<file path="src/rtl/weight_az_param_if.sv">
// Request, memory-read and memory-write signals of the bandwidth-expansion
// (weighted LPC) engine.
interface weight_az_param_if #(
  parameter int AW = 12,
  parameter int DW = 32
);
  logic          start;
  logic          dual;
  logic [AW-1:0] A;
  logic [AW-1:0] AP;
  logic [AW-1:0] AP2;
  logic [AW-1:0] gammaAddr;
  logic [DW-1:0] readIn;
  logic [AW-1:0] readAddr;
  logic [AW-1:0] writeAddr;
  logic [DW-1:0] writeOut;
  logic          writeEn;
  logic          busy;
  logic          done;

  modport master (
    output start, dual, A, AP, AP2, gammaAddr, readIn,
    input  readAddr, writeAddr, writeOut, writeEn, busy, done
  );

  modport slave (
    input  start, dual, A, AP, AP2, gammaAddr, readIn,
    output readAddr, writeAddr, writeOut, writeEn, busy, done
  );
endinterface

</file>
<file path="src/rtl/weight_az_param.sv">
// Weights LPC coefficients by successive powers of gamma: ap[i] = a[i]*gamma^i
// in Q15, with one or two gamma sets read from and written back to memory.
module weight_az_param #(
  parameter int ORDER = 10,
  parameter int AW    = 12,
  parameter int DW    = 32
) (
  input  logic                     clk,
  input  logic                     reset,
  weight_az_param_if.slave         bus
);

  localparam int IW = $clog2(ORDER + 2);
  localparam logic [IW-1:0] LAST_IDX = IW'(ORDER);

  typedef enum logic [2:0] {IDLE, RG, LG, RA, WA, DONE} state_t;

  state_t                state;
  logic [IW-1:0]         idx;
  logic signed [15:0]    fac;
  logic signed [15:0]    gamma;
  logic                  dualMode;
  logic                  secondPass;
  logic [AW-1:0]         baseA;
  logic [AW-1:0]         baseAp;
  logic [AW-1:0]         baseAp2;
  logic [AW-1:0]         gammaBase;

  logic signed [15:0]    coefIn;
  logic signed [15:0]    termNext;
  logic signed [15:0]    facNext;
  logic                  unusedReadHi;

  // Q15 fractional multiply; only -1 * -1 can overflow the doubled product.
  function automatic logic signed [31:0] lMult(input logic signed [15:0] x,
                                                input logic signed [15:0] y);
    logic signed [31:0] prod;
    prod = 32'(x) * 32'(y);
    if (x == 16'sh8000 && y == 16'sh8000)
      return 32'sh7FFF_FFFF;
    return prod <<< 1;
  endfunction

  function automatic logic signed [15:0] roundSat(input logic signed [31:0] l);
    logic signed [32:0] sum;
    sum = 33'(l) + 33'sd32768;
    if (sum > 33'sh0_7FFF_FFFF)
      return 16'sh7FFF;
    return sum[31:16];
  endfunction

  function automatic logic [DW-1:0] signExt(input logic signed [15:0] v);
    return {{(DW-16){v[15]}}, v};
  endfunction

  assign coefIn       = bus.readIn[15:0];
  assign unusedReadHi = ^bus.readIn[DW-1:16];
  assign termNext     = roundSat(lMult(coefIn, fac));
  assign facNext      = roundSat(lMult(gamma, fac));

  // Operation parameters are frozen at acceptance so the inputs may change freely afterwards.
  always_ff @(posedge clk) begin
    if (state == IDLE && bus.start) begin
      baseA     <= bus.A;
      baseAp    <= bus.AP;
      baseAp2   <= bus.AP2;
      gammaBase <= bus.gammaAddr;
    end
  end

  always_ff @(posedge clk or negedge reset) begin
    if (!reset) begin
      state         <= IDLE;
      idx           <= '0;
      fac           <= '0;
      gamma         <= '0;
      dualMode      <= 1'b0;
      secondPass    <= 1'b0;
      bus.readAddr  <= '0;
      bus.writeAddr <= '0;
      bus.writeOut  <= '0;
      bus.writeEn   <= 1'b0;
      bus.busy      <= 1'b0;
      bus.done      <= 1'b0;
    end else begin
      bus.writeEn <= 1'b0;
      bus.done    <= 1'b0;
      case (state)
        IDLE: begin
          if (bus.start) begin
            dualMode     <= bus.dual;
            secondPass   <= 1'b0;
            bus.readAddr <= bus.gammaAddr;
            bus.busy     <= 1'b1;
            state        <= RG;
          end
        end
        RG: state <= LG;
        LG: begin
          gamma        <= coefIn;
          fac          <= coefIn;
          idx          <= '0;
          bus.readAddr <= baseA;
          state        <= RA;
        end
        RA: state <= WA;
        WA: begin
          bus.writeEn   <= 1'b1;
          bus.writeAddr <= (secondPass ? baseAp2 : baseAp) + AW'(idx);
          // a[0] passes through untouched; fac only advances from i=1 onward.
          if (idx == '0) begin
            bus.writeOut <= signExt(coefIn);
          end else begin
            bus.writeOut <= signExt(termNext);
            fac          <= facNext;
          end
          idx <= idx + 1'b1;
          if (idx != LAST_IDX) begin
            bus.readAddr <= baseA + AW'(idx + 1'b1);
            state        <= RA;
          end else if (dualMode && !secondPass) begin
            secondPass   <= 1'b1;
            bus.readAddr <= gammaBase + AW'(1);
            state        <= RG;
          end else begin
            bus.done <= 1'b1;
            state    <= DONE;
          end
        end
        DONE: begin
          bus.busy <= 1'b0;
          state    <= IDLE;
        end
        default: state <= IDLE;
      endcase
    end
  end

endmodule
</file>
<file path="src/flat_wrapper.sv">
// flat-port wrapper written by rule: the top's interface ports become plain ports
module weight_az_param_flat 
#(
  parameter int ORDER = 10,
  parameter int AW    = 12,
  parameter int DW    = 32
)
  (clk, reset, bus_start, bus_dual, bus_A, bus_AP, bus_AP2, bus_gammaAddr, bus_readIn, bus_readAddr, bus_writeAddr, bus_writeOut, bus_writeEn, bus_busy, bus_done);
  weight_az_param_if #(.AW(AW), .DW(DW)) bus_i ();
  input  logic clk;
  input  logic reset;
  input wire logic [$bits(bus_i.start)-1:0] bus_start;
  input wire logic [$bits(bus_i.dual)-1:0] bus_dual;
  input wire logic [$bits(bus_i.A)-1:0] bus_A;
  input wire logic [$bits(bus_i.AP)-1:0] bus_AP;
  input wire logic [$bits(bus_i.AP2)-1:0] bus_AP2;
  input wire logic [$bits(bus_i.gammaAddr)-1:0] bus_gammaAddr;
  input wire logic [$bits(bus_i.readIn)-1:0] bus_readIn;
  output wire logic [$bits(bus_i.readAddr)-1:0] bus_readAddr;
  output wire logic [$bits(bus_i.writeAddr)-1:0] bus_writeAddr;
  output wire logic [$bits(bus_i.writeOut)-1:0] bus_writeOut;
  output wire logic [$bits(bus_i.writeEn)-1:0] bus_writeEn;
  output wire logic [$bits(bus_i.busy)-1:0] bus_busy;
  output wire logic [$bits(bus_i.done)-1:0] bus_done;
  assign bus_i.start = bus_start;
  assign bus_i.dual = bus_dual;
  assign bus_i.A = bus_A;
  assign bus_i.AP = bus_AP;
  assign bus_i.AP2 = bus_AP2;
  assign bus_i.gammaAddr = bus_gammaAddr;
  assign bus_i.readIn = bus_readIn;
  assign bus_readAddr = bus_i.readAddr;
  assign bus_writeAddr = bus_i.writeAddr;
  assign bus_writeOut = bus_i.writeOut;
  assign bus_writeEn = bus_i.writeEn;
  assign bus_busy = bus_i.busy;
  assign bus_done = bus_i.done;
  weight_az_param #(.ORDER(ORDER), .AW(AW), .DW(DW)) u_core (.clk(clk), .reset(reset), .bus(bus_i));
endmodule
</file>
<file path="config.mk">
export PLATFORM = asap7
export DESIGN_NAME = weight_az_param_flat
export DESIGN_NICKNAME = d
export VERILOG_FILES = /design/src/rtl/weight_az_param_if.sv /design/src/rtl/weight_az_param.sv /design/src/flat_wrapper.sv
export SDC_FILE = /design/constraint.sdc
export NUM_CORES = 2
export LEC_CHECK = 0
export CAP_MARGIN = 10
export CELL_PAD_IN_SITES_DETAIL_PLACEMENT = 1
export CELL_PAD_IN_SITES_GLOBAL_PLACEMENT = 1
export CORE_AREA = 2.5 2.5 35.9 36.1
export CORNER = TC
export DETAILED_ROUTE_END_ITERATION = 12
export DIE_AREA = 0 0 38.4 38.6
export DONT_BUFFER_PORTS = 1
export PLACE_DENSITY = 0.59
export SETUP_SLACK_MARGIN = 40.0
export SLEW_MARGIN = 20
export SYNTH_ARGS = -nofsm -noshare
export SYNTH_HDL_FRONTEND = slang
export SYNTH_SLANG_ARGS = --single-unit
</file>
<file path="constraint.sdc">
# times in ps, capacitances in fF
create_clock -name clk -period 1480 [get_ports clk]
set_input_delay 296 -clock clk [delete_from_list [all_inputs] [get_ports clk]]
set_output_delay 296 -clock clk [all_outputs]
set_load 2 [all_outputs]
</file>
<file path="asap7_excerpts/config.mk">
# From asap7/config.mk (excerpt)
# The design's config.mk overrides what is set with ?=.
export DONT_USE_CELLS          = *x1p*_ASAP7* *xp*_ASAP7*
export DONT_USE_CELLS          += SDF* ICG*
export MIN_ROUTING_LAYER       ?= M2
export MIN_CLK_ROUTING_LAYER   ?= M4
export MAX_ROUTING_LAYER       ?= M7
</file>
<file path="asap7_excerpts/tech.lef">
# From asap7/lef/asap7_tech_1x_201209.lef (excerpt)
LAYER M1
  TYPE ROUTING ;
  DIRECTION VERTICAL ;
  PITCH 0.036 ;
  WIDTH 0.018 ;
END M1
LAYER M2
  TYPE ROUTING ;
  DIRECTION HORIZONTAL ;
  WIDTH 0.018 ;
  PITCH 0.045 0.036 ;
END M2
LAYER M3
  TYPE ROUTING ;
  DIRECTION VERTICAL ;
  PITCH 0.036 ;
  WIDTH 0.018 ;
END M3
LAYER M4
  TYPE ROUTING ;
  DIRECTION HORIZONTAL ;
  PITCH 0.048 ;
  WIDTH 0.024 ;
END M4
LAYER M5
  TYPE ROUTING ;
  DIRECTION VERTICAL ;
  PITCH 0.048 ;
  WIDTH 0.024 ;
END M5
LAYER M6
  TYPE ROUTING ;
  DIRECTION HORIZONTAL ;
  PITCH 0.064 ;
  WIDTH 0.032 ;
END M6
LAYER M7
  TYPE ROUTING ;
  DIRECTION VERTICAL ;
  PITCH 0.064 ;
  WIDTH 0.032 ;
  TYPE ROUTING ;
  DIRECTION VERTICAL ;
END M7
# From asap7/lef/asap7sc7p5t_28_R_1x_220121a.lef (excerpt)
SITE asap7sc7p5t
  CLASS CORE ;
  SIZE 0.054 BY 0.270 ;
END asap7sc7p5t
</file>
<file path="asap7_excerpts/setRC.tcl">
# From asap7/setRC.tcl (excerpt)
# kohm/um and fF/um, for estimates until the routed wires are extracted.
set_layer_rc -layer M2 -resistance 4.62311E-02 -capacitance 1.84542E-01
set_layer_rc -layer M3 -resistance 3.63251E-02 -capacitance 1.53955E-01
set_layer_rc -layer M4 -resistance 2.03083E-02 -capacitance 1.89434E-01
set_layer_rc -layer M5 -resistance 1.93005E-02 -capacitance 1.71593E-01
set_layer_rc -layer M6 -resistance 1.18619E-02 -capacitance 1.76146E-01
set_layer_rc -layer M7 -resistance 1.25311E-02 -capacitance 1.47030E-01
set_wire_rc -signal -resistance 3.23151E-02 -capacitance 1.73323E-01
set_wire_rc -clock -resistance 5.13971E-02 -capacitance 1.44549E-01
</file>
<file path="asap7_excerpts/cells.lib">
/* Parts of the Liberty data used for synthesis and timing (excerpt, values as in the source).
   Cells: for some kinds of gate, the type with the most instances after synthesis. It also covers
   part of the worst setup path after layout. Some of that path's arcs have their delay table, with
   only the index points near the path's slews and loads. Where several tables fit an arc's edges,
   the slowest sets its delay; tables that set no delay on this path are left out. All files have
   the units and conditions of the first. Other cells, attributes and tables are omitted. */
/* asap7/lib/NLDM/asap7sc7p5t_AO_RVT_TT_nldm_211120.lib.gz */
library (asap7sc7p5t_AO_RVT_TT_nldm_211120) {
  delay_model : table_lookup;
  capacitive_load_unit (1,ff);
  leakage_power_unit : "1pW";
  time_unit : "1ps";
  voltage_unit : "1V";
  nom_temperature : 25;
  nom_voltage : 0.7;
  operating_conditions (PVT_0P7V_25C) {
    process : 1;
    temperature : 25;
    voltage : 0.7;
  }
  lu_table_template (delay_template_7x7_x1) {
    variable_1 : input_net_transition;
    variable_2 : total_output_net_capacitance;
  }
  cell (AO21x1_ASAP7_75t_R) {
    area : 0.08748;
    pin (Y) {
      direction : output;
      function : "(A1 * A2) + (B)";
      timing () {
        related_pin : "B";
        timing_sense : positive_unate;
        timing_type : combinational;
        when : "(!A1 * A2)";
        cell_fall (delay_template_7x7_x1) {
          index_1 ("5, 10, 20");
          index_2 ("1.44, 2.88, 5.76");
          values ( \
            "23.8612, 29.1279, 38.7999", \
            "25.1099, 30.3734, 40.0511", \
            "27.6486, 32.9208, 42.6057" \
          );
        }
      }
    }
    pin (A1) {
      direction : input;
      capacitance : 0.556025;
      rise_capacitance : 0.556025;
      fall_capacitance : 0.547479;
    }
    pin (A2) {
      direction : input;
      capacitance : 0.57002;
      rise_capacitance : 0.57002;
      fall_capacitance : 0.56961;
    }
    pin (B) {
      direction : input;
      capacitance : 0.570737;
      rise_capacitance : 0.56451;
      fall_capacitance : 0.570737;
    }
  }
}
/* asap7/lib/NLDM/asap7sc7p5t_INVBUF_RVT_TT_nldm_220122.lib.gz */
library (asap7sc7p5t_INVBUF_RVT_TT_nldm_211120) {
  cell (BUFx2_ASAP7_75t_R) {
    area : 0.0729;
    leakage_power () {
      value : 136.426;
    }
    pin (Y) {
      direction : output;
      function : "A";
    }
    pin (A) {
      direction : input;
      capacitance : 0.534279;
      rise_capacitance : 0.534279;
      fall_capacitance : 0.53423;
    }
  }
  cell (INVx1_ASAP7_75t_R) {
    area : 0.04374;
    leakage_power () {
      value : 51.1588;
    }
    pin (Y) {
      direction : output;
      function : "!A";
    }
    pin (A) {
      direction : input;
      capacitance : 0.619928;
      rise_capacitance : 0.619928;
      fall_capacitance : 0.619647;
    }
  }
}
/* asap7/lib/NLDM/asap7sc7p5t_OA_RVT_TT_nldm_211120.lib.gz */
library (asap7sc7p5t_OA_RVT_TT_nldm_211120) {
  lu_table_template (delay_template_7x7_x1) {
    variable_1 : input_net_transition;
    variable_2 : total_output_net_capacitance;
  }
  cell (OA21x2_ASAP7_75t_R) {
    area : 0.10206;
    pin (Y) {
      direction : output;
      function : "(A1 * B) + (A2 * B)";
      timing () {
        related_pin : "A2";
        timing_sense : positive_unate;
        timing_type : combinational;
        cell_rise (delay_template_7x7_x1) {
          index_1 ("40, 80, 160");
          index_2 ("5.76, 11.52");
          values ( \
            "40.6171, 52.3912", \
            "47.7612, 59.6693", \
            "57.5729, 69.4294" \
          );
        }
      }
    }
    pin (A1) {
      direction : input;
      capacitance : 0.554684;
      rise_capacitance : 0.547145;
      fall_capacitance : 0.554684;
    }
    pin (A2) {
      direction : input;
      capacitance : 0.584891;
      rise_capacitance : 0.583924;
      fall_capacitance : 0.584891;
    }
    pin (B) {
      direction : input;
      capacitance : 0.572654;
      rise_capacitance : 0.572654;
      fall_capacitance : 0.565111;
    }
  }
}
/* asap7/lib/NLDM/asap7sc7p5t_SIMPLE_RVT_TT_nldm_211120.lib.gz */
library (asap7sc7p5t_SIMPLE_RVT_TT_nldm_211120) {
  lu_table_template (delay_template_7x7_x1) {
    variable_1 : input_net_transition;
    variable_2 : total_output_net_capacitance;
  }
  cell (AND2x2_ASAP7_75t_R) {
    area : 0.08748;
    leakage_power () {
      value : 149.786;
    }
    pin (Y) {
      direction : output;
      function : "(A * B)";
      timing () {
        related_pin : "A";
        timing_sense : positive_unate;
        timing_type : combinational;
        cell_fall (delay_template_7x7_x1) {
          index_1 ("80, 160");
          index_2 ("1.44, 2.88");
          values ( \
            "42.0096, 45.4473", \
            "56.0245, 59.8294" \
          );
        }
      }
    }
    pin (A) {
      direction : input;
      capacitance : 0.483326;
      rise_capacitance : 0.483326;
      fall_capacitance : 0.470103;
    }
    pin (B) {
      direction : input;
      capacitance : 0.526322;
      rise_capacitance : 0.526025;
      fall_capacitance : 0.526322;
    }
  }
  cell (FAx1_ASAP7_75t_R) {
    area : 0.20412;
    leakage_power () {
      value : 212.189;
    }
    pin (CON) {
      direction : output;
      function : "(!A * !B) + (!A * !CI) + (!B * !CI)";
    }
    pin (SN) {
      direction : output;
      function : "(A * B * !CI) + (A * !B * CI) + (!A * B * CI) + (!A * !B * !CI)";
      timing () {
        related_pin : "CON";
        timing_sense : negative_unate;
        timing_type : combinational_fall;
        when : "(A * B * !CI)";
        cell_fall (delay_template_7x7_x1) {
          index_1 ("20, 40, 80, 160");
          index_2 ("1.44, 2.88, 5.76");
          values ( \
            "17.6039, 24.0146, 36.8151", \
            "23.1746, 31.0126, 44.0089", \
            "30.5483, 41.0534, 57.5739", \
            "39.9598, 54.6252, 76.8691" \
          );
        }
      }
    }
    pin (A) {
      direction : input;
      capacitance : 1.82696;
      rise_capacitance : 1.82329;
      fall_capacitance : 1.82696;
    }
    pin (B) {
      direction : input;
      capacitance : 1.99671;
      rise_capacitance : 1.99586;
      fall_capacitance : 1.99671;
    }
    pin (CI) {
      direction : input;
      capacitance : 1.49446;
      rise_capacitance : 1.4923;
      fall_capacitance : 1.49446;
    }
  }
  cell (NOR2x1_ASAP7_75t_R) {
    area : 0.08748;
    leakage_power () {
      value : 82.0628;
    }
    pin (Y) {
      direction : output;
      function : "(!A * !B)";
    }
    pin (A) {
      direction : input;
      capacitance : 1.00136;
      rise_capacitance : 0.963743;
      fall_capacitance : 1.00136;
    }
    pin (B) {
      direction : input;
      capacitance : 1.01718;
      rise_capacitance : 1.01718;
      fall_capacitance : 1.01471;
    }
  }
  cell (OR3x1_ASAP7_75t_R) {
    area : 0.08748;
    pin (Y) {
      direction : output;
      function : "(A) + (B) + (C)";
      timing () {
        related_pin : "B";
        timing_sense : positive_unate;
        timing_type : combinational;
        cell_rise (delay_template_7x7_x1) {
          index_1 ("5, 10, 20");
          index_2 ("1.44, 2.88");
          values ( \
            "16.9088, 22.7416", \
            "18.6326, 24.4727", \
            "21.6863, 27.5411" \
          );
        }
      }
    }
    pin (A) {
      direction : input;
      capacitance : 0.591509;
      rise_capacitance : 0.591509;
      fall_capacitance : 0.589412;
    }
    pin (B) {
      direction : input;
      capacitance : 0.553062;
      rise_capacitance : 0.541743;
      fall_capacitance : 0.553062;
    }
    pin (C) {
      direction : input;
      capacitance : 0.553348;
      rise_capacitance : 0.540973;
      fall_capacitance : 0.553348;
    }
  }
}
</file>
# [Yosys cells after proc, flatten, opt, wreduce, memory -nomap -nowiden]
# Index checks and enable logic that the tools add are counted.
[op_classes] magnitude_cmp=2 add_sub_neg=7 reduce_logical=16 n_mux=35 mul=2 n_eq_ne=14
[op_table] cell="2-to-1 mux 32 bit" count=5
[op_table] cell="2-to-1 mux 16 bit" count=5
[op_table] cell="adder 32 x 17 -> 33 bit (second input constant)" count=2
[op_table] cell="greater-than comparator 33 x 32 -> 1 bit (second input constant)" count=2
[op_table] cell="multiplier 16 x 16 -> 31 bit" count=2
[op_table] cell="== test 16 bit (second input constant)" count=3
[op_table] cell="2-to-1 mux 12 bit" count=4
[op_table] cell="one-hot mux 12 bit (3 select lines)" count=1
[op_table] cell="one-hot mux 16 bit (2 select lines)" count=1
[op_table] cell="one-hot mux 3 bit (5 select lines)" count=1
[op_table] cell="adder 12 x 1 -> 12 bit (second input constant)" count=1
[op_table] cell="adder 12 bit" count=1
[op_table] cell="adder 12 x 4 -> 12 bit" count=1
[op_table] cell="2-to-1 mux 1 bit" count=12
[op_table] cell="2-to-1 mux 3 bit" count=3
[op_table] cell="one-hot mux 4 bit (2 select lines)" count=1
[op_table] cell="== test 3 x 2 -> 1 bit (second input constant)" count=2
[op_table] cell="== test 3 bit (second input constant)" count=2
[op_table] cell="!= test 2 bit (second input constant)" count=3
[op_table] cell="AND reduction 2 bit" count=3
[op_table] cell="nonzero test 2 bit" count=3
[op_table] cell="adder 4 x 1 -> 5 bit (second input constant)" count=1
[op_table] cell="adder 4 x 1 -> 4 bit (second input constant)" count=1
[op_table] cell="logical AND 1 bit" count=4
[op_table] cell="11 further kinds" count=12
[word_totals] word_cells=92 output_inout_bits=59 reg_bits=148 in_bits=84

# [Logic depth before layout (Yosys ltp)]
[logic_depth] word_depth=10 depth_mapped=31 mapped_depth_nobuf=26

# [Least setup slack after synthesis]
# No wires, ideal clock.
[synth_path] path_type="in2reg" from="in bus_readIn[15]" to="reg u_core.bus.writeOut[10] (netlist name)" n_path_buf=4 arrival_ps=1212.9 setup_ps=19.3 slack_ps=247.7 path_stages=28 t_required_ps=1460.7 cell_sequence="BUFx2 > BUFx2 > BUFx2 > AND2x2 > FAx1 > XNOR2x2 > INVx1 > AND4x1 > AO221x1 > AO32x1 > FAx1 > INVx1 > FAx1 > INVx1 > FAx1 > INVx1 > FAx1 > XOR2x2 > AND4x1 > AND3x1 > AO21x1 > OR3x1 > AO21x1 > AND5x1 > AND4x1 > BUFx6f > OA21x2 > OA31x2"
[synth_between] elab_chain_cells=9 word_cells_on_any_way=10 cone_classes="add/sub: 1; mul: 1; order compare: 1; eq/ne: 1; mux: 5; reduce/logical: 1"
[synth_rtl] element="start, declared" line="flat_wrapper.sv:18" source="input wire logic [$bits(bus_i.readIn)-1:0] bus_readIn;"
[synth_rtl] element="parallel branches: the longest is 3 deep, another holds multiplier 16 x 16 -> 31 bit"
[synth_rtl] element="2-to-1 mux 32 bit *" line="weight_az_param.sv:41" source="return prod <<< 1;"
[synth_rtl] element="adder 32 x 17 -> 33 bit *" line="weight_az_param.sv:46" source="sum = 33'(l) + 33'sd32768;"
[synth_rtl] element="greater-than comparator 33 x 32 -> 1 bit" line="weight_az_param.sv:47" source="if (sum > 33'sh0_7FFF_FFFF)"
[synth_rtl] element="2-to-1 mux 1 bit" line="weight_az_param.sv:47"
[synth_rtl] element="2-to-1 mux 16 bit *" line="weight_az_param.sv:49" source="return sum[31:16];"
[synth_rtl] element="2-to-1 mux 32 bit *" line="weight_az_param.sv:111" source="if (idx == '0) begin"
# Mark *: on every way between the ends.
# A chain may end at the register's enable or synchronous reset.

# [Worst setup path in the final report]
[layout_path] from="reg u_core.fac[5]" to="reg u_core.bus.writeOut[11] (netlist name)"
[layout_between] elab_chain_cells=9 word_cells_on_any_way=10 cone_classes="add/sub: 1; mul: 1; order compare: 1; eq/ne: 1; mux: 5; reduce/logical: 1"
[layout_rtl] element="start, declared" line="weight_az_param.sv:20" source="logic signed [15:0] fac;"
[layout_rtl] element="start signal, assigned" line="weight_az_param.sv:101" source="fac <= coefIn;"
[layout_rtl] element="start signal, assigned" line="weight_az_param.sv:115" source="fac <= facNext;"
[layout_rtl] element="parallel branches: the longest is 3 deep, another holds multiplier 16 x 16 -> 31 bit"
[layout_rtl] element="2-to-1 mux 32 bit *" line="weight_az_param.sv:41"
[layout_rtl] element="adder 32 x 17 -> 33 bit *" line="weight_az_param.sv:46"
[layout_rtl] element="greater-than comparator 33 x 32 -> 1 bit" line="weight_az_param.sv:47"
[layout_rtl] element="2-to-1 mux 1 bit" line="weight_az_param.sv:47"
[layout_rtl] element="2-to-1 mux 16 bit *" line="weight_az_param.sv:49"
[layout_rtl] element="2-to-1 mux 32 bit *" line="weight_az_param.sv:111"
# Marked as above.

# [Cells and area after synthesis, for the excerpt's cell types]
[synth_cell_usage] cell_type="INVx1" count=831 total_area_um2=36.348
[synth_cell_usage] cell_type="FAx1" count=457 total_area_um2=93.283
[synth_cell_usage] cell_type="NOR2x1" count=376 total_area_um2=32.892
[synth_cell_usage] cell_type="AND2x2" count=305 total_area_um2=26.681
[synth_cell_usage] cell_type="BUFx2" count=175 total_area_um2=12.758
[synth_cell_usage] cell_type="AO21x1" count=167 total_area_um2=14.609
[synth_cell_usage] cell_type="OA21x2" count=100 total_area_um2=10.206
[synth_cell_usage] cell_type="OR3x1" count=72 total_area_um2=6.299
[synth_cell_usage] cell_type="types not in the excerpt (41)" count=975 total_area_um2=153.032
[synth_cell_usage] cell_type="all cells" count=3458 total_area_um2=386.108

# [Worst setup path after layout, arc by arc]
# Extracted parasitics: loads include the wires, and delays are computed at the effective capacitance, not at the whole load.
[layout_launch] path_type="reg2reg" launch_clk_at_ps=82.8
[layout_path_arcs] cell_type="DFFASRHQNx1" pins="CLK to QN" edges="rise to rise" wire_delay_in_ps=0.0 in_slew_ps=13.9 output_load_fF=21.07 arc_delay_ps=141.0
[layout_path_arcs] cell_type="INVx1" pins="A to Y" edges="rise to fall" wire_delay_in_ps=2.8 in_slew_ps=205.4 output_load_fF=14.69 arc_delay_ps=112.4
[layout_path_arcs] cell_type="AND2x2" pins="A to Y" edges="fall to fall" wire_delay_in_ps=3.6 in_slew_ps=147.1 output_load_fF=1.60 arc_delay_ps=54.1
[layout_path_arcs] cell_type="FAx1" pins="CI to SN" edges="fall to fall" wire_delay_in_ps=0.1 in_slew_ps=15.1 output_load_fF=0.84 arc_delay_ps=41.8
[layout_path_arcs] cell_type="INVx1" pins="A to Y" edges="fall to rise" wire_delay_in_ps=0.1 in_slew_ps=30.1 output_load_fF=2.03 arc_delay_ps=20.7
[layout_path_arcs] cell_type="FAx1" pins="B to SN" edges="rise to fall" wire_delay_in_ps=0.1 in_slew_ps=25.4 output_load_fF=1.98 arc_delay_ps=66.5
[layout_path_arcs] cell_type="FAx1" pins="A to CON" edges="fall to rise" wire_delay_in_ps=0.1 in_slew_ps=62.8 output_load_fF=2.25 arc_delay_ps=46.9
[layout_path_arcs] cell_type="FAx1" pins="CON to SN" edges="rise to fall" wire_delay_in_ps=0.0 in_slew_ps=63.5 output_load_fF=1.91 arc_delay_ps=30.5
[layout_path_arcs] cell_type="FAx1" pins="A to SN" edges="fall to fall" wire_delay_in_ps=0.1 in_slew_ps=61.3 output_load_fF=0.91 arc_delay_ps=55.3
[layout_path_arcs] cell_type="INVx1" pins="A to Y" edges="fall to rise" wire_delay_in_ps=0.1 in_slew_ps=37.2 output_load_fF=2.07 arc_delay_ps=23.1
[layout_path_arcs] cell_type="FAx1" pins="B to SN" edges="rise to fall" wire_delay_in_ps=0.1 in_slew_ps=27.6 output_load_fF=0.72 arc_delay_ps=43.4
[layout_path_arcs] cell_type="INVx1" pins="A to Y" edges="fall to rise" wire_delay_in_ps=0.1 in_slew_ps=26.5 output_load_fF=2.11 arc_delay_ps=19.9
[layout_path_arcs] cell_type="FAx1" pins="B to SN" edges="rise to fall" wire_delay_in_ps=0.2 in_slew_ps=25.1 output_load_fF=2.82 arc_delay_ps=82.1
[layout_path_arcs] cell_type="XOR2x2" pins="B to Y" edges="fall to rise" wire_delay_in_ps=0.2 in_slew_ps=86.0 output_load_fF=3.05 arc_delay_ps=56.9
[layout_path_arcs] cell_type="AND4x1" pins="D to Y" edges="rise to rise" wire_delay_in_ps=0.3 in_slew_ps=21.0 output_load_fF=1.55 arc_delay_ps=36.8
[layout_path_arcs] cell_type="AND3x1" pins="C to Y" edges="rise to rise" wire_delay_in_ps=0.2 in_slew_ps=21.9 output_load_fF=0.78 arc_delay_ps=26.6
[layout_path_arcs] cell_type="INVx1" pins="A to Y" edges="rise to fall" wire_delay_in_ps=0.1 in_slew_ps=13.5 output_load_fF=0.69 arc_delay_ps=8.4
[layout_path_arcs] cell_type="AO21x1" pins="B to Y" edges="fall to fall" wire_delay_in_ps=0.1 in_slew_ps=8.4 output_load_fF=5.03 arc_delay_ps=36.6
[layout_path_arcs] cell_type="AOI21x1" pins="A1 to Y" edges="fall to rise" wire_delay_in_ps=0.7 in_slew_ps=40.4 output_load_fF=0.63 arc_delay_ps=15.7
[layout_path_arcs] cell_type="OR3x1" pins="B to Y" edges="rise to rise" wire_delay_in_ps=0.1 in_slew_ps=16.7 output_load_fF=2.78 arc_delay_ps=25.9
[layout_path_arcs] cell_type="AND4x2" pins="D to Y" edges="rise to rise" wire_delay_in_ps=0.5 in_slew_ps=28.6 output_load_fF=3.93 arc_delay_ps=46.7
[layout_path_arcs] cell_type="AND4x1" pins="B to Y" edges="rise to rise" wire_delay_in_ps=0.8 in_slew_ps=29.3 output_load_fF=7.61 arc_delay_ps=63.7
[layout_path_arcs] cell_type="AND4x1" pins="B to Y" edges="rise to rise" wire_delay_in_ps=0.8 in_slew_ps=76.1 output_load_fF=8.58 arc_delay_ps=75.0
[layout_path_arcs] cell_type="OA21x2" pins="A2 to Y" edges="rise to rise" wire_delay_in_ps=4.0 in_slew_ps=88.2 output_load_fF=6.42 arc_delay_ps=49.9
[layout_path_arcs] cell_type="OA31x2" pins="A2 to Y" edges="rise to rise" wire_delay_in_ps=0.7 in_slew_ps=36.1 output_load_fF=0.61 arc_delay_ps=33.2
[layout_path_end] arrival_ps=1311.7 t_required_ps=1538.3 slack_ps=226.6

==> summary.md <==
| Metric | Value |
|---|---|
| Status | complete, no violations |
| Path depth of the worst reg2reg path | 23 |
| Relative slew slack | 23.27% |
| Worst-margin pin slew | 245.5 ps |
| Peak Freq | 797.8 MHz |
| Vias | 26370 |
| Placer Congestion | 0.5642 |
| Max Root-Sink Buffers | 2 |
| Die Footprint | 1482 um2 |
| Min Tclk post-route | 1253 ps |
| Synthesized cell area | 386.1 um2 |
| IO Pins | 143 |
| # H-tree levels | 4 |
| RSZ-0062 raised after global routing | false |
| Hold Slack | 58.44 ps |
| Die H | 38.60 um |
| Final Setup Violations | 0 |
| Gr usage total | 8.171% |
| Register bit total from synthesis | 132 |
| Clock root cell | BUFx8 |
| Dpl ws | 193.5 ps |
| Initial DRC count | 558 |
| Postcts setup bufs | 0 |
| Cell count after synthesis | 3458 |
| Cell Chain, Critical Path | INVx1 > AND2x2 > FAx1 > INVx1 > FAx1 > FAx1 > FAx1 > INVx1 > FAx1 > INVx1 > FAx1 > XOR2x2 > AND4x1 > AND3x1 > INVx1 > AO21x1 > AOI21x1 > OR3x1 > AND4x2 > AND4x1 > AND4x1 > OA21x2 > OA31x2 |
| CP Data Required Time | 1538 ps |
| Crit path DAT | 1312 ps |
| Skew final | 14.29 ps |
| Initial core utilization | 34.89% |
| Drt wl/cell | 2.643 um |
| Fin Setup TNS | 0 ps |
| Fin nets | 3956 |
| Total wire length | 9875 um |
| Cts hold-fix bufs | 0 |
| Filler cells | 6935 |
| Final Worst Setup Slack | 226.6 ps |
| Rows | 123 |
| Clock sinks | 132 |
| Min-Delay Path Class | flop to flop |
| Post-DP HPWL | 7850 um |
| Post-cts resize count | 0 |
| Hold Path Cell Cnt | 1 |
| Largest net degree at the start of global routing | 85 |
| Area delta synth->final | 2.692% |
| Top cell type's share of synthesized area | 24.16% |
| Max-capacitance violation count | 0 |
| Kind of critical path | flop to flop |
| Unique cell type count in the Yosys netlist | 49 |
| Synth async-reset ratio | 63.64% |
| Slew Viols, Final | 0 |
| Post-synth top cells | 831 x INVx1, 457 x FAx1, 376 x NOR2x1, 305 x AND2x2, 175 x BUFx2 |
| GRT overflow | 0 |
| CP Capture Type | flop |
| Register area share after synthesis | 11.87% |
| Startpoint Class | flop |
| Crit Path Max Fanout | 17 |
| DRC errors left | 0 |
| Num CTS Buffers | 17 |
| Pre-Repair DR Iteration Count | 7 |
| Vias in the first global route | 25880 |
| Most frequent cell after synthesis | INVx1 |
| Die W | 38.40 um |
| Post-synth top flop | DFFASRHQNx1 |
| Slowest CP cell | DFFASRHQNx1 |
| Worst-Skew Late Latency | 89 ps |
| Detail Route Antenna Nets | 0 |
| CTS clk-pin slew, worst paths | 14 ps |
| Core area | 1106 um2 |
| Vias per cell | 7.057 |
| CP max stage delay | 141 ps |
| Yosys warnings | 1 |
| Final hold viol count | 0 |
| Final period utilization | 84.69% |
| Top cells by area, synth | FAx1 24%, INVx1 9.4%, NOR2x1 8.5% |
| Syn Area/Cell | 0.1117 um2 |
| Cell accounting for the most synthesized area | FAx1 |
| Cell mode on critical path | FAx1 |
| Share of layout cells above drive strength 1 | 27.98% |
| CTS tree | built |
| Antenna Cells | 0 |
| First-pass GRT wire length | 15160 um |
| Buffers on Ports | 0 |
[through the flow]
stage	cell area [um2]	instances	utilization [%]
floorplan	389.7	3541	-
global placement	388.2	3704	35.08
detailed placement	388.2	3704	35.08
CTS	396.5	3736	35.83
global route	396.5	3736	35.83
finish	396.5	3736	35.83
[state kept, by name, summed over array words and instances, names as in the netlist]
name / flops
u_core.gamma: 16
u_core.fac: 16
u_core.baseA: 12
u_core.bus.writeOut: 16
u_core.bus.busy: 1
u_core.bus.readAddr: 12
u_core.gammaBase: 12
u_core.baseAp2: 12
u_core.idx: 4
u_core.dualMode: 1
u_core.bus.done: 1
u_core.state: 3
u_core.bus.writeAddr: 12
u_core.baseAp: 12
u_core.secondPass: 1
u_core.bus.writeEn: 1
[cell families (layout without fill, tap and decap cells)]
kind of cell / Yosys count / after routing / synth area share, %
AO/OA/AOI/OAI: 455 / 455 / 13.02
XOR/XNOR: 261 / 261 / 10.85
adder cells (fa/ha/maj): 526 / 526 / 26.50
buffers and inverters: 1018 / 905 / 13.10
flip-flops: 132 / 132 / 11.87
other: 1 / 84 / 0.01133
AND/OR/NAND/NOR: 1065 / 1065 / 24.64
[cells in the final DEF (no fill, tap or decap), types with 91 or more instances in the layout]
cell type	instances
AND2x2	305
AO21x1	167
FAx1	457
INVx1	831
NAND2x1	93
NOR2x1	376
OA21x2	100
OR2x2	91
XNOR2x2	130
XOR2x2	130
[worst paths after layout]
check | startpoint | endpoint | slack [ps]
setup reg to reg | u_core.fac[5] | u_core.bus.writeOut[11] | 227
setup / recovery | u_core.fac[5] | u_core.bus.writeOut[11] | 227
hold / removal | u_core.bus.writeAddr[11] | u_core.bus.writeAddr[11] | 58
min in group asynchronous | reset | u_core.bus.readAddr[6] | 184
max in group asynchronous | reset | u_core.bus.writeOut[0] | 1205
hold reg to reg | u_core.bus.writeAddr[11] | u_core.bus.writeAddr[11] | 58
[critical path, delay by kind of cell, from the launching register on]
family | cells | cell delay, ps
simple gates | 7 | 329
buf+inv | 5 | 185
xor+xnor | 1 | 57
fa+ha+maj | 6 | 366
compound gates | 4 | 135
flops | 1 | 141
[area by class of cell]
class | instances | area (um2) | share of cell area [%]
clock buffer | 23 | 6.882 | 1.736
clock inverter | 9 | 1.414 | 0.3567
inverter | 832 | 36.44 | 9.189
multi-input combinational | 2307 | 289.6 | 73.05
sequential | 132 | 45.84 | 11.56
tap | 308 | 8.981 | 2.265
tie | 84 | 3.674 | 0.9266
timing repair buffer | 41 | 3.645 | 0.9193
[routing by layer]
metal	vias to the layer above	track usage [%]	wire, um
M4	80	2.517	892
M1	9239	-	-
M3	1102	17.52	5066
M5	0	0.9286	98
M2	15950	18.48	3817
M6	0	0	0
M7	-	0	0
Power is not shown: default switching activity piles up to over one toggle a cycle in this logic, so the estimate is an artifact.
